<file path="config.mk">
export PLATFORM = ihp-sg13g2
export DESIGN_NAME = rr_warp_scheduler
export DESIGN_NICKNAME = d
export VERILOG_FILES = /design/src/rtl/warp_sched_pkg.sv /design/src/rtl/warp_ctx.sv /design/src/rtl/rr_warp_scheduler.sv
export SDC_FILE = /design/constraint.sdc
export NUM_CORES = 1
export LEC_CHECK = 0
export BUFFER_PORTS_ARGS = -buffer_cell sg13g2_buf_4
export CORE_MARGIN = 20
export CORE_UTILIZATION = 48
export CTS_BUF_LIST = sg13g2_buf_2 sg13g2_buf_4 sg13g2_buf_8
export DETAILED_ROUTE_END_ITERATION = 16
export MAX_ROUTING_LAYER = Metal4
export PLACE_DENSITY_LB_ADDON = 0.05
export SYNTH_ARGS = -nofsm -noshare
export SYNTH_HDL_FRONTEND = slang
export SYNTH_SLANG_ARGS = --single-unit
</file>
<file path="constraint.sdc">
create_clock -name clk -period 4.1 [get_ports clk]
set_input_delay 0.205 -clock clk [delete_from_list [all_inputs] [get_ports clk]]
set_output_delay 0.205 -clock clk [all_outputs]
set_load 0.03 [all_outputs]
</file>
<file path="src/rtl/warp_sched_pkg.sv">
// Shared types and default sizing for the round-robin warp scheduler.
package warp_sched_pkg;

    localparam int DEFAULT_NUM_WARPS = 4;
    localparam int DEFAULT_PC_WIDTH  = 8;

    typedef enum logic [1:0] {
        IDLE   = 2'd0,
        ACTIVE = 2'd1,
        DONE   = 2'd2
    } warp_state_e;

endpackage

</file>
<file path="src/rtl/warp_ctx.sv">
// Per-warp context: lifecycle state and program counter.
// Priority among the per-warp controls: reset > start (non-active) > done > branch > issue.
module warp_ctx
    import warp_sched_pkg::*;
#(
    parameter int PC_WIDTH = DEFAULT_PC_WIDTH
) (
    input  logic                clk,
    input  logic                reset,
    input  logic                start,
    input  logic [PC_WIDTH-1:0] start_pc,
    input  logic                issue,
    input  logic                branch,
    input  logic [PC_WIDTH-1:0] br_target,
    input  logic                done,
    output warp_state_e         state,
    output logic [PC_WIDTH-1:0] pc
);

    always_ff @(posedge clk) begin
        if (reset) begin
            state <= IDLE;
            pc    <= '0;
        end else begin
            case (state)
                ACTIVE: begin
                    if (done) begin
                        state <= DONE;
                    end else if (branch) begin
                        pc <= br_target;
                    end else if (issue) begin
                        pc <= pc + PC_WIDTH'(1);
                    end
                end
                default: begin
                    // Idle and finished warps only react to a launch.
                    if (start) begin
                        state <= ACTIVE;
                        pc    <= start_pc;
                    end
                end
            endcase
        end
    end

endmodule

</file>
<file path="src/rtl/rr_warp_scheduler.sv">
// Round-robin warp scheduler: picks the next ready warp after the last one issued.
// Define WARP_SCHED_PERF_EN to add saturating issue_count/stall_count outputs.
module rr_warp_scheduler
    import warp_sched_pkg::*;
#(
    parameter int  NUM_WARPS = DEFAULT_NUM_WARPS,
    parameter int  PC_WIDTH  = DEFAULT_PC_WIDTH,
    localparam int WID_W     = $clog2(NUM_WARPS)
) (
    input  logic                 clk,
    input  logic                 reset,
    input  logic                 start,
    input  logic [PC_WIDTH-1:0]  start_pc,
    input  logic [NUM_WARPS-1:0] warp_ready,
    input  logic                 fetch_ready,
    output logic                 issue_valid,
    output logic [PC_WIDTH-1:0]  pc,
    output logic [WID_W-1:0]     warp_num,
    input  logic                 br_valid,
    input  logic [WID_W-1:0]     br_warp,
    input  logic [PC_WIDTH-1:0]  br_target,
    input  logic                 done_valid,
    input  logic [WID_W-1:0]     done_warp,
    output logic [NUM_WARPS-1:0] active_mask,
    output logic                 all_done
`ifdef WARP_SCHED_PERF_EN
    ,output logic [31:0]         issue_count
    ,output logic [31:0]         stall_count
`endif
);

    warp_state_e         ctx_state [NUM_WARPS];
    logic [PC_WIDTH-1:0] ctx_pc    [NUM_WARPS];
    logic [NUM_WARPS-1:0] done_mask;
    logic [NUM_WARPS-1:0] eligible;
    logic [WID_W-1:0]     last_issued;
    logic [WID_W-1:0]     sel;
    logic [WID_W-1:0]     idx;
    logic                 found;
    logic                 issue_fire;

    for (genvar i = 0; i < NUM_WARPS; i++) begin : g_ctx
        warp_ctx #(.PC_WIDTH(PC_WIDTH)) u_ctx (
            .clk       (clk),
            .reset     (reset),
            .start     (start),
            .start_pc  (start_pc),
            .issue     (issue_fire && (sel == WID_W'(i))),
            .branch    (br_valid && (br_warp == WID_W'(i))),
            .br_target (br_target),
            .done      (done_valid && (done_warp == WID_W'(i))),
            .state     (ctx_state[i]),
            .pc        (ctx_pc[i])
        );
        assign active_mask[i] = (ctx_state[i] == ACTIVE);
        assign done_mask[i]   = (ctx_state[i] == DONE);
    end

    assign eligible = active_mask & warp_ready;
    assign all_done = &done_mask;

    // Search starts one past the last issued warp; WID_W-bit wrap gives the modulo for free.
    always_comb begin
        sel   = '0;
        idx   = '0;
        found = 1'b0;
        for (int k = 1; k <= NUM_WARPS; k++) begin
            idx = last_issued + WID_W'(k);
            if (!found && eligible[idx]) begin
                found = 1'b1;
                sel   = idx;
            end
        end
    end

    assign issue_valid = found;
    assign warp_num    = found ? sel : '0;
    assign pc          = found ? ctx_pc[sel] : '0;
    assign issue_fire  = found && fetch_ready;

    always_ff @(posedge clk) begin
        if (reset) begin
            last_issued <= WID_W'(NUM_WARPS - 1);
        end else if (issue_fire) begin
            last_issued <= sel;
        end
    end

`ifdef WARP_SCHED_PERF_EN
    always_ff @(posedge clk) begin
        if (reset) begin
            issue_count <= '0;
            stall_count <= '0;
        end else begin
            if (issue_fire && (issue_count != '1)) begin
                issue_count <= issue_count + 32'd1;
            end
            if ((|active_mask) && !issue_fire && (stall_count != '1)) begin
                stall_count <= stall_count + 32'd1;
            end
        end
    end
`endif

endmodule
</file>
Yosys cells after proc, flatten, opt, wreduce, memory -nomap -nowiden --
Index checks and enable logic that the tools add are counted.
Operators by class: $add $sub $neg 7, order comparisons 5, equality and inequality tests 29, muxes and demuxes 47, bitwise operators 2, reduce and logical (&&, ||, !) cells 35
Operators by type and width (count):
- $mux 8 | 20
- $add 8x1->8 const B | 4
- $mux 2 | 14
- $eq 2x2->1 const B | 10
- $bmux 8 s2 | 1
- $logic_and 1x1->1 | 16
- $eq 2x1->1 const B | 7
- $lt 2x3->1 const B | 4
- $ne 3x1->1 const B | 4
- $reduce_and 3->1 | 4
- $bmux 1 s2 | 4
- $mux 1 | 8
- $ne 2x1->1 const B | 4
- $ne 2x2->1 const B | 4
- $reduce_and 2->1 | 4
- $reduce_bool 2->1 | 4
- $logic_not 2->1 | 3
- $add 2x2->2 const B | 2
- $and 4x4->4 | 1
- $reduce_and 4->1 | 1
- $ge 3x3->1 const B | 1
- $logic_not 1->1 | 3
- $not 2->3 | 1
- $add 2x1->2 const B | 1
Word-level totals: bits in registers 42, bits of input ports 30, output and inout bits 16, logic and storage cells 134

Logic depth before layout (Yosys ltp) --
Gate-level depths: netlist of the first run.
word-level depth 20, mapped depth 13, depth with buffers taken out 9

By module --
Synthesis of the first run repeated with hierarchy kept, for this count alone.
Second synthesis, totals: cells, all modules 442, area, all modules 6081.9 um2
By module, submodules not included:
- warp_ctx | times used 4, cells an instance 92, area each 1262.8 um2, sequential area each 489.9 um2
- rr_warp_scheduler | times used 1, cells an instance 74, area each 1030.6 um2, sequential area each 98.0 um2

Least setup slack after synthesis of the first run --
OpenSTA, ideal clock, no wires.
kind input to output, start point input warp_ready[1], end point output pc[3], arrival 1.235 ns, data required time 3.895 ns, path slack 2.660 ns, stages 7, buffers on the path 1, cells stage by stage nand3b_1 -> or3_1 -> a22oi_1 -> nor2_1 -> buf_2 -> mux4_1 -> and2_1
On the way: cells in the longest elaborated chain, start to end 18, elaborated cells between the ends (all ways) 28, classes of those cells 20 x mux; 2 x bitwise; 6 x reduce/logical
RTL lines:
- start, declared | RTL line rr_warp_scheduler.sv:14 | input logic [NUM_WARPS-1:0] warp_ready,
- $and 4x4->4 * | RTL line rr_warp_scheduler.sv:59 | assign eligible = active_mask & warp_ready;
- $bmux 1 s2 | RTL line rr_warp_scheduler.sv:69 | if (!found && eligible[idx]) begin
- $mux 1 (implied by the code) | RTL line rr_warp_scheduler.sv:69
- $mux 1 | RTL line rr_warp_scheduler.sv:69
- $logic_not 1->1 | RTL line rr_warp_scheduler.sv:69
- $logic_and 1x1->1 | RTL line rr_warp_scheduler.sv:69
- $mux 1 | RTL line rr_warp_scheduler.sv:69
- $logic_not 1->1 | RTL line rr_warp_scheduler.sv:69
- $logic_and 1x1->1 | RTL line rr_warp_scheduler.sv:69
- $mux 1 | RTL line rr_warp_scheduler.sv:69
- $logic_not 1->1 | RTL line rr_warp_scheduler.sv:69
- $logic_and 1x1->1 | RTL line rr_warp_scheduler.sv:69
- $mux 2 | RTL line rr_warp_scheduler.sv:69
- $not 2->3 (implied by the code) | RTL line rr_warp_scheduler.sv:78 | assign pc = found ? ctx_pc[sel] : '0;
- $bmux 8 s2 | RTL line rr_warp_scheduler.sv:78
- $mux 8 (implied by the code) (2 in a row) | RTL line rr_warp_scheduler.sv:78
- $mux 8 * | RTL line rr_warp_scheduler.sv:78
- end, declared | RTL line rr_warp_scheduler.sv:17 | output logic [PC_WIDTH-1:0] pc,
Every way passes the cells marked *; elsewhere a longest branch is shown, timed or not. The select of a mux whose other input is x is not followed.

Final worst setup path of the first run --
start point register g_ctx[1].u_ctx.state[0], end point output pc[7]
On the way: cells in the longest elaborated chain, start to end 19, elaborated cells between the ends (all ways) 29, classes of those cells 1 x eq/ne; 20 x mux; 2 x bitwise; 6 x reduce/logical
RTL lines:
- start, declared | RTL line warp_ctx.sv:16 | output warp_state_e state,
- start signal, assigned | RTL line warp_ctx.sv:22 | state <= IDLE;
- start signal, assigned | RTL line warp_ctx.sv:28 | state <= DONE;
- start signal, assigned | RTL line warp_ctx.sv:38 | state <= ACTIVE;
- $eq 2x1->1 * | RTL line rr_warp_scheduler.sv:55 | assign active_mask[i] = (ctx_state[i] == ACTIVE);
- $and 4x4->4 * | RTL line rr_warp_scheduler.sv:59
- $bmux 1 s2 | RTL line rr_warp_scheduler.sv:69
- $mux 1 (implied by the code) | RTL line rr_warp_scheduler.sv:69
- $mux 1 | RTL line rr_warp_scheduler.sv:69
- $logic_not 1->1 | RTL line rr_warp_scheduler.sv:69
- $logic_and 1x1->1 | RTL line rr_warp_scheduler.sv:69
- $mux 1 | RTL line rr_warp_scheduler.sv:69
- (+2 left out)
- $mux 1 | RTL line rr_warp_scheduler.sv:69
- $logic_not 1->1 | RTL line rr_warp_scheduler.sv:69
- $logic_and 1x1->1 | RTL line rr_warp_scheduler.sv:69
- $mux 2 | RTL line rr_warp_scheduler.sv:69
- $not 2->3 (implied by the code) | RTL line rr_warp_scheduler.sv:78
- $bmux 8 s2 | RTL line rr_warp_scheduler.sv:78
- $mux 8 (implied by the code) (2 in a row) | RTL line rr_warp_scheduler.sv:78
- $mux 8 * | RTL line rr_warp_scheduler.sv:78
Marks and branches as above.

==> reports/summary.md, run 1 <==
The final antenna diode count was 0; the clock edge transition at the registers on the reported setup and hold paths was 0.05 ns. The run gives 2 as the maximum clock path buffer count. Traced cell by cell, the critical path runs through nand3b_1, or3_1, and2_1, and3_1, inv_8, buf_1, mux4_1, and2_1, buf_4. The post-detailed-route count of antenna-violating nets is 0, and the total of hold buffers inserted after clock tree synthesis is 0. The run gives 1 as the total of warnings raised by yosys. The mapped netlist covers 0.00635 mm^2. The DRC marker count from the first detailed-route iteration is 188, and the total power divided by cell area is 144 mW/mm^2. The effective utilization at floorplan is 0.505.

The placed instances occupy a cell area of 0.00714 mm^2. Using the TritonRoute via totals, the vias-per-cell ratio works out to 6.05. The largest net degree at the start of global routing was 9; the die outline height was 155 um.

The area of the die came out at 0.0240 mm^2. The kind of cell adding the most delay to the critical path is simple AND/OR/NAND/NOR gates. Chip width: 155 um.

The post-synthesis average cell area was 13.8 um^2. Among the stages of the critical path, the cell type that occurs most often is sg13g2_and2_1. The tools report the worst hold path endpoint as g_ctx[2].u_ctx.pc[4]. The number of antenna violations at the first check in global routing is 0, and the post-cts sizing count is 0. The routed wire length per instance came out at 25.3 um. Leakage power figure: 359 nW. The worst register-to-register path begins at g_ctx[2].u_ctx.state[1]. The data arrival time of the critical path is 1.99 ns.

The tools report the number of endpoints failing setup at the final stage as 0. The region available for standard cell placement spans 0.0126 mm^2. The cell count of the worst reg-to-reg path is 12, and the total global routing overflow is 0.

The first detailed-routing pass ran for 5 iterations. The flip-flop and latch count after synthesis is 42. The max-fanout violation count came out at 0. Setup repair after global routing left no endpoint under its margin. The slowest stage of the critical path belongs to the cell sg13g2_mux4_1. Summed over all failing endpoints, the final setup total negative slack is 0 ns. After detailed routing, the Metal3 layer carries 6760 um of wire. The startpoint identified for the worst hold timing path is reset. Clock tree synthesis found a total of 42 sinks. The ratio of cells with drive above 1 in the final layout works out to 0.133. The final-layout worst hold slack was 0.137 ns. The run gives 22600 um as the first-pass GRT wire length. The count of pins on the block boundary is 46. The floorplan has 29 rows. The worst hold-check path type is primary input to flip-flop. With fillers left out, the area of the finished cells amounts to 0.00730 mm^2. The final route contains 3357 vias.

The logs give 1.77 mV for the worst supply voltage drop on vdd and 0.860 for the normalized max-slew margin. The deepest level of the CTS H-tree came out at 3. The register area is 0.00206 mm^2. The flow ran to the end, and the final reports show no timing, DRC or antenna violations. The HPWL after detailed placement is 11500 um. The placer's final routability congestion estimate is 0.608. The type of element launching the critical path is a flip-flop. The number of buffer cells added on primary ports came out at 45. The final number of max-transition violations is 0.

The hold violation count in the final report was 0; the delay of the slowest cell on the worst path was 0.32 ns. The footprint of the multi-input gates was 0.00373 mm^2; the number of max-cap violations was 0. The logs give 14000 um for the final wirelength and 6730 um for the routed length on Metal2.

Synthesis produced a netlist whose cell count is 459. The worst hold path was traced through 2 stages. The distinct cell type count after synthesis is 36, and the signed area change from the synthesized netlist to the final layout is 15.0%. Largest fanout of any net on the critical path: 8.

The worst-case register-to-register setup slack is 1.94 ns. The final clock period utilization by the worst path came out at 0.535. The tree is rooted in a sg13g2_buf_4. Based on the critical path, the design can be clocked at up to 455 MHz. The logs give 3433 for the via count of the first global-routing pass and 0.115 for the global-route total usage across every layer.

The worst-margin pin slew is 0.350 ns. The number of clock buffers added by TritonCTS is 9. Counting the fill cells in the layout gives 736. The source-to-sink clock delay at the later pin of the worst-skew pair is 0.23 ns.

The clock arrives with 0.00758 ns of skew. In the final design database the tool counted 581 nets. The worst setup path is of the flip-flop to output port kind. For the DRC violations left, the log shows 0. The post-CTS repair timing setup buffer count was 0. The worst register-to-register path ends at g_ctx[3].u_ctx.pc[3].

The flow inserted 0 tap cells. TritonCTS built the clock tree. For the register area share after synthesis, the log shows 0.324. The required time reported for the critical path endpoint was 3.89 ns; the wire length on Metal4 was 535 um. The post-route minimum period is 2.20 ns. Together, buffers and inverters on the worst path number 3. The worst setup path is captured at an output port.
[layout make-up]
| cell class | count | area share |
|---|---|---|
| Clock buffer | 9 | 0.0179 |
| Tie cell | 42 | 0.0417 |
| Inverter | 21 | 0.0189 |
| Clock inverter | 6 | 0.00447 |
| Sequential cell | 42 | 0.282 |
| Timing Repair Buffer | 80 | 0.124 |
| Multi-Input combinational cell | 355 | 0.511 |
[synth_stat cells (all sizes together)]
| library cell | number | area, um^2 |
|---|---|---|
| a21o | 4 | 50.8 |
| a21oi | 37 | 341 |
| a221oi | 10 | 145 |
| a22oi | 3 | 32.5 |
| and2 | 10 | 90.7 |
| and3 | 3 | 38.1 |
| and4 | 4 | 58.1 |
| buf | 40 | 417 |
| dfrbpq | 42 | 2060 |
| inv | 21 | 138 |
| mux2 | 7 | 127 |
| mux4 | 8 | 305 |
| nand2 | 60 | 435 |
| nand2b | 17 | 160 |
| nand3 | 16 | 145 |
| nand3b | 7 | 88.9 |
| nand4 | 5 | 54.4 |
| nor2 | 42 | 305 |
| nor2b | 20 | 185 |
| nor3 | 23 | 310 |
| nor4 | 3 | 32.7 |
| o21ai | 46 | 417 |
| or2 | 4 | 36.3 |
| or3 | 2 | 25.4 |
| tiehi | 1 | 7.26 |
| xnor2 | 12 | 174 |
| xor2 | 12 | 174 |
[layout by cell type, fill, tap and decap left out, drive strengths merged, types with 17 or more instances in the layout]
master | netlist | routed
nor3 | 23 | 23
nand2b | 17 | 17
nor2b | 20 | 20
tiehi | 1 | 42
nor2 | 42 | 42
buf | 40 | 89
o21ai | 46 | 46
dfrbpq | 42 | 42
nand2 | 60 | 60
inv | 21 | 27
a21oi | 37 | 37
[report_power, final]
group | total, W | internal, W | switching, W
sequential | 0.000622 | 0.000592 | 0.0000298
combinational | 0.000243 | 0.000114 | 0.000129
clock | 0.000187 | 0.0000853 | 0.000102
total | 0.00105 | 0.000791 | 0.000261
[cells by family after synthesis]
| logic type | after synthesis | share of synthesized area |
|---|---|---|
| compound gates | 100 | 0.155 |
| xor+xnor | 24 | 0.0548 |
| buf+inv | 61 | 0.0874 |
| flops | 42 | 0.324 |
| mux | 15 | 0.0680 |
| other cells | 1 | 0.00114 |
| simple gates | 216 | 0.309 |
[per-layer routing]
layer   up-vias  global-route usage  share of wire
Metal5        -                   -              0
Metal4        0             0.00154          0.038
Metal3       82               0.140           0.48
Metal2     1525               0.197           0.48
Metal1     1750                   -              -
[registers in the layout, summed over array words and instances, names as in the netlist]
signal and flops:
g_ctx.u_ctx.pc 32, last_issued 2, g_ctx.u_ctx.state 8
[per-stage QoR]
step                      total power [W]   util  setup WS, ns  cells
after floorplan                  0.000800      -          2.66    500
after global placement           0.000866  0.568          2.12    540
after detailed placement         0.000869  0.568          1.99    540
after CTS                         0.00106  0.581          1.89    555
after global routing              0.00110  0.581          1.76    555
final                             0.00105  0.581          1.90    555
[how the worst max path moves through the flow]
stage	cells after the start	startpoint	slack, ns	end
finish	9	g_ctx[1].u_ctx.state[0]	1.90	pc[7]
global placement	12	warp_ready[1]	2.12	g_ctx[3].u_ctx.pc[0]
global route	9	g_ctx[1].u_ctx.state[0]	1.76	pc[7]
detailed placement	12	g_ctx[2].u_ctx.state[1]	1.99	g_ctx[3].u_ctx.pc[3]
CTS	9	g_ctx[1].u_ctx.state[0]	1.89	pc[7]
floorplan	7	warp_ready[1]	2.66	pc[3]
No activity file was read; power rests on OpenSTA's default activity.
==> run 2: changes to the inputs <==
clock period = 2.25 ns   (was 4.1 ns; I/O delays follow)
==> run 2 against run 1 <==
Sequential power is 82% higher. Core utilization is 0.16 points higher. Design area is 0.27% higher. Non-clock buffer count is 2 higher. Sequential cell count stayed put. First-iteration DRC count is 13% lower. Via count is 0.12% higher. Clock skew is 0.0023 ns higher. Combinational power is 85% higher. Critical endpoint unchanged.
==> reports/summary.md, run 2 (synthesized netlist as in run 1, its figures left out) <==
The run finished with clean final reports. The routed via count divided by cell count is 6.03. The logs give 0.00194 W for the total power of the final layout and 479 MHz for the top achievable clock speed. The accumulated negative setup slack is 0 ns. The required time reported for the critical path endpoint was 2.14 ns; the global-route total usage across every layer was 0.118. The type of element launching the critical path was a flip-flop. The total number of placement rows is 29, and the largest fanout of any net on the critical path is 7. Max-fanout violation count: 0.

Setup repair after global routing left no endpoint under its margin. In this run the most critical hold path is launched from reset. The clock tree synthesis step divided the H-tree into 3 levels.

The run gives 3361 as the number of vias in the routed layout. Effective utilization at floorplan: 0.505. The commonest non-fill, non-tap cell in the layout is sg13g2_nand2_1. The register with the highest flop count is g_ctx.u_ctx.pc. The worst setup skew after layout was 0.00984 ns.

The most critical setup path has its startpoint at g_ctx[1].u_ctx.state[1]. In the final layout, the registers with the most flip-flops are g_ctx.u_ctx.pc (32), g_ctx.u_ctx.state (8), last_issued (2). The final wirelength is 14900 um, and the number of antenna violations at the first check in global routing is 0. Chip width: 155 um. Port buffering added 45 buffers.

TritonCTS built the clock tree. The flow inserted 0 tap cells. The tools report the hold violation count in the final report as 0. The library cells used most frequently in the layout, excluding fill and tap cells, are 60 x sg13g2_nand2_1, 54 x sg13g2_buf_4, 46 x sg13g2_o21ai_1. Fraction of power consumed by sequential logic: 0.586. Ratio of cells with drive above 1 in the final layout: 0.138. Switching power share of the total: 0.254. After clock tree synthesis, the clock-pin slew on the worst setup and hold paths is 0.05 ns. The normalized max-slew margin came out at 0.804. The number of antenna diodes in the final layout is 0. The worst path in the final design needs a cycle of 2.09 ns, including I/O delays and setup. Internal power comes to 0.00144 W. The final clock period utilization by the worst path came out at 0.928. The tree is rooted in a sg13g2_buf_4.

For the largest net degree at the start of global routing, the log shows 9. The type of element capturing the critical path was an output port. The count of pins on the block boundary came out at 46. For this design the ratio of total power to cell area is 264 mW/mm^2. The wire-length estimate of the detail-placed layout is 12100 um. Clock tree synthesis inserted a total of 9 buffers. The path class of the tightest hold or removal check is primary input to flip-flop. The tools report the worst supply voltage drop on vdd as 3.20 mV. For this run, the post-layout net count is 583. The startpoint identified for the worst register-to-register timing path is g_ctx[2].u_ctx.state[1].

The worst path meets setup with 0.163 ns of slack. The congestion estimate from routability-driven global placement came to 0.607. The count of nets left with antenna violations once routing finished came out at 0. Counting along the longest clock path gives a buffer depth of 2. In this run the static leakage power is 358 nW. The layout filler cell count is 735, and the total global routing overflow is 0.

After clock tree synthesis, the flow added hold-fix buffers numbering 0. Clock latency on the worst-skew pair, taken at its later pin, is 0.24 ns. The tools report the portion of total power attributed to combinational logic as 0.233.

The count of TritonRoute iterations in the first routing pass was 4. From synthesis to final layout, the design area changed by 15.3%. The floorplan step defined a core boundary enclosing 0.0126 mm^2. The worst-margin pin slew works out to 0.490 ns.

Counting every sink on the clock net gives 42. The register with the most flip-flops in the layout has 32 of them. The tools report the switching power summed over all nets as 0.000492 W. The power share of the clock group is 0.182.

The critical path is of the flip-flop to output port type. The post-CTS repair timing setup buffer count was 0; the post-cts sizing count was 0. At the worst endpoint, the arrival time is 1.97 ns. For the DRC violations left, the log shows 0. The routed wire length per instance is 26.7 um, and the DRC marker count from the first detailed-route iteration is 163. Area of the die: 0.0240 mm^2. The first global-routing pass estimated 22800 um of wire.

The tool flagged a number of max-cap violations equal to 0. The via count of the first global-routing pass was 3364; the final number of max-transition violations was 0. In this run the vertical extent of the chip is 155 um. Setup violations remaining at the end of the flow were counted as 0.

Before CTS, the worst setup slack after placement is 0.356 ns.
run 2: cell types whose count changed in the layout (fill, tap and decap cells not counted), sizes merged:
cell  change
buf       +2
run 2: per-layer routing:
metal / wire, um / part of all wire / GRT usage / vias to the layer above
Metal5: 0 / 0 / - / -
Metal4: 500 / 0.034 / 0.00116 / 0
Metal3: 6840 / 0.46 / 0.141 / 113
Metal2: 7550 / 0.51 / 0.206 / 1499
Metal1: - / - / - / 1749
run 2: final timing paths:
| kind | to | slack [ns] | depth (start not counted) |
|---|---|---|---|
| min | g_ctx[2].u_ctx.pc[4] | 0.05 | 2 |
| max | pc[7] | 0.16 | 9 |
| min reg2reg | g_ctx[3].u_ctx.state[1] | 0.34 | 2 |
| max reg2reg | g_ctx[1].u_ctx.pc[1] | 0.30 | 10 |
run 2: power by group through the flow:
stage	logic (W)	registers [W]	clock network [W]
floorplan	0.000339	0.00112	0
detailed placement	0.000445	0.00115	0
finish	0.000450	0.00113	0.000352
global route	0.000491	0.00114	0.000388
CTS	0.000447	0.00113	0.000359
global placement	0.000437	0.00115	0
run 2: stage by stage:
stage                     hold WS [ns]  cell area [um^2]  std cells  utilization
final                           0.0487              7320        557        0.582
after global routing            0.0297              7320        557        0.582
after CTS                       0.0416              7320        557        0.582
after detailed placement         0.289              7160        542        0.569
after global placement           0.289              7160        542        0.569
after floorplan                  0.225              6650        500            -
run 2: cell type report:
| type | count | area [um^2] | share of cell area |
|---|---|---|---|
| clock inverters | 6 | 32.7 | 0.00446 |
| flip-flops and latches | 42 | 2060 | 0.281 |
| inverters | 21 | 138 | 0.0188 |
| repair buffers | 82 | 927 | 0.127 |
| tie cells | 42 | 305 | 0.0416 |
| multi-input cells | 355 | 3730 | 0.510 |
| clock buffers | 9 | 131 | 0.0178 |
run 2: worst max-delay path, stage by stage, from the launching register on:
cell	delay, ns
sg13g2_dfrbpq_1	0.21
sg13g2_nand3b_1	0.21
sg13g2_or3_1	0.21
sg13g2_and2_1	0.08
sg13g2_and3_1	0.21
sg13g2_inv_8	0.05
sg13g2_buf_1	0.27
sg13g2_mux4_1	0.32
sg13g2_and2_1	0.09
sg13g2_buf_4	0.09
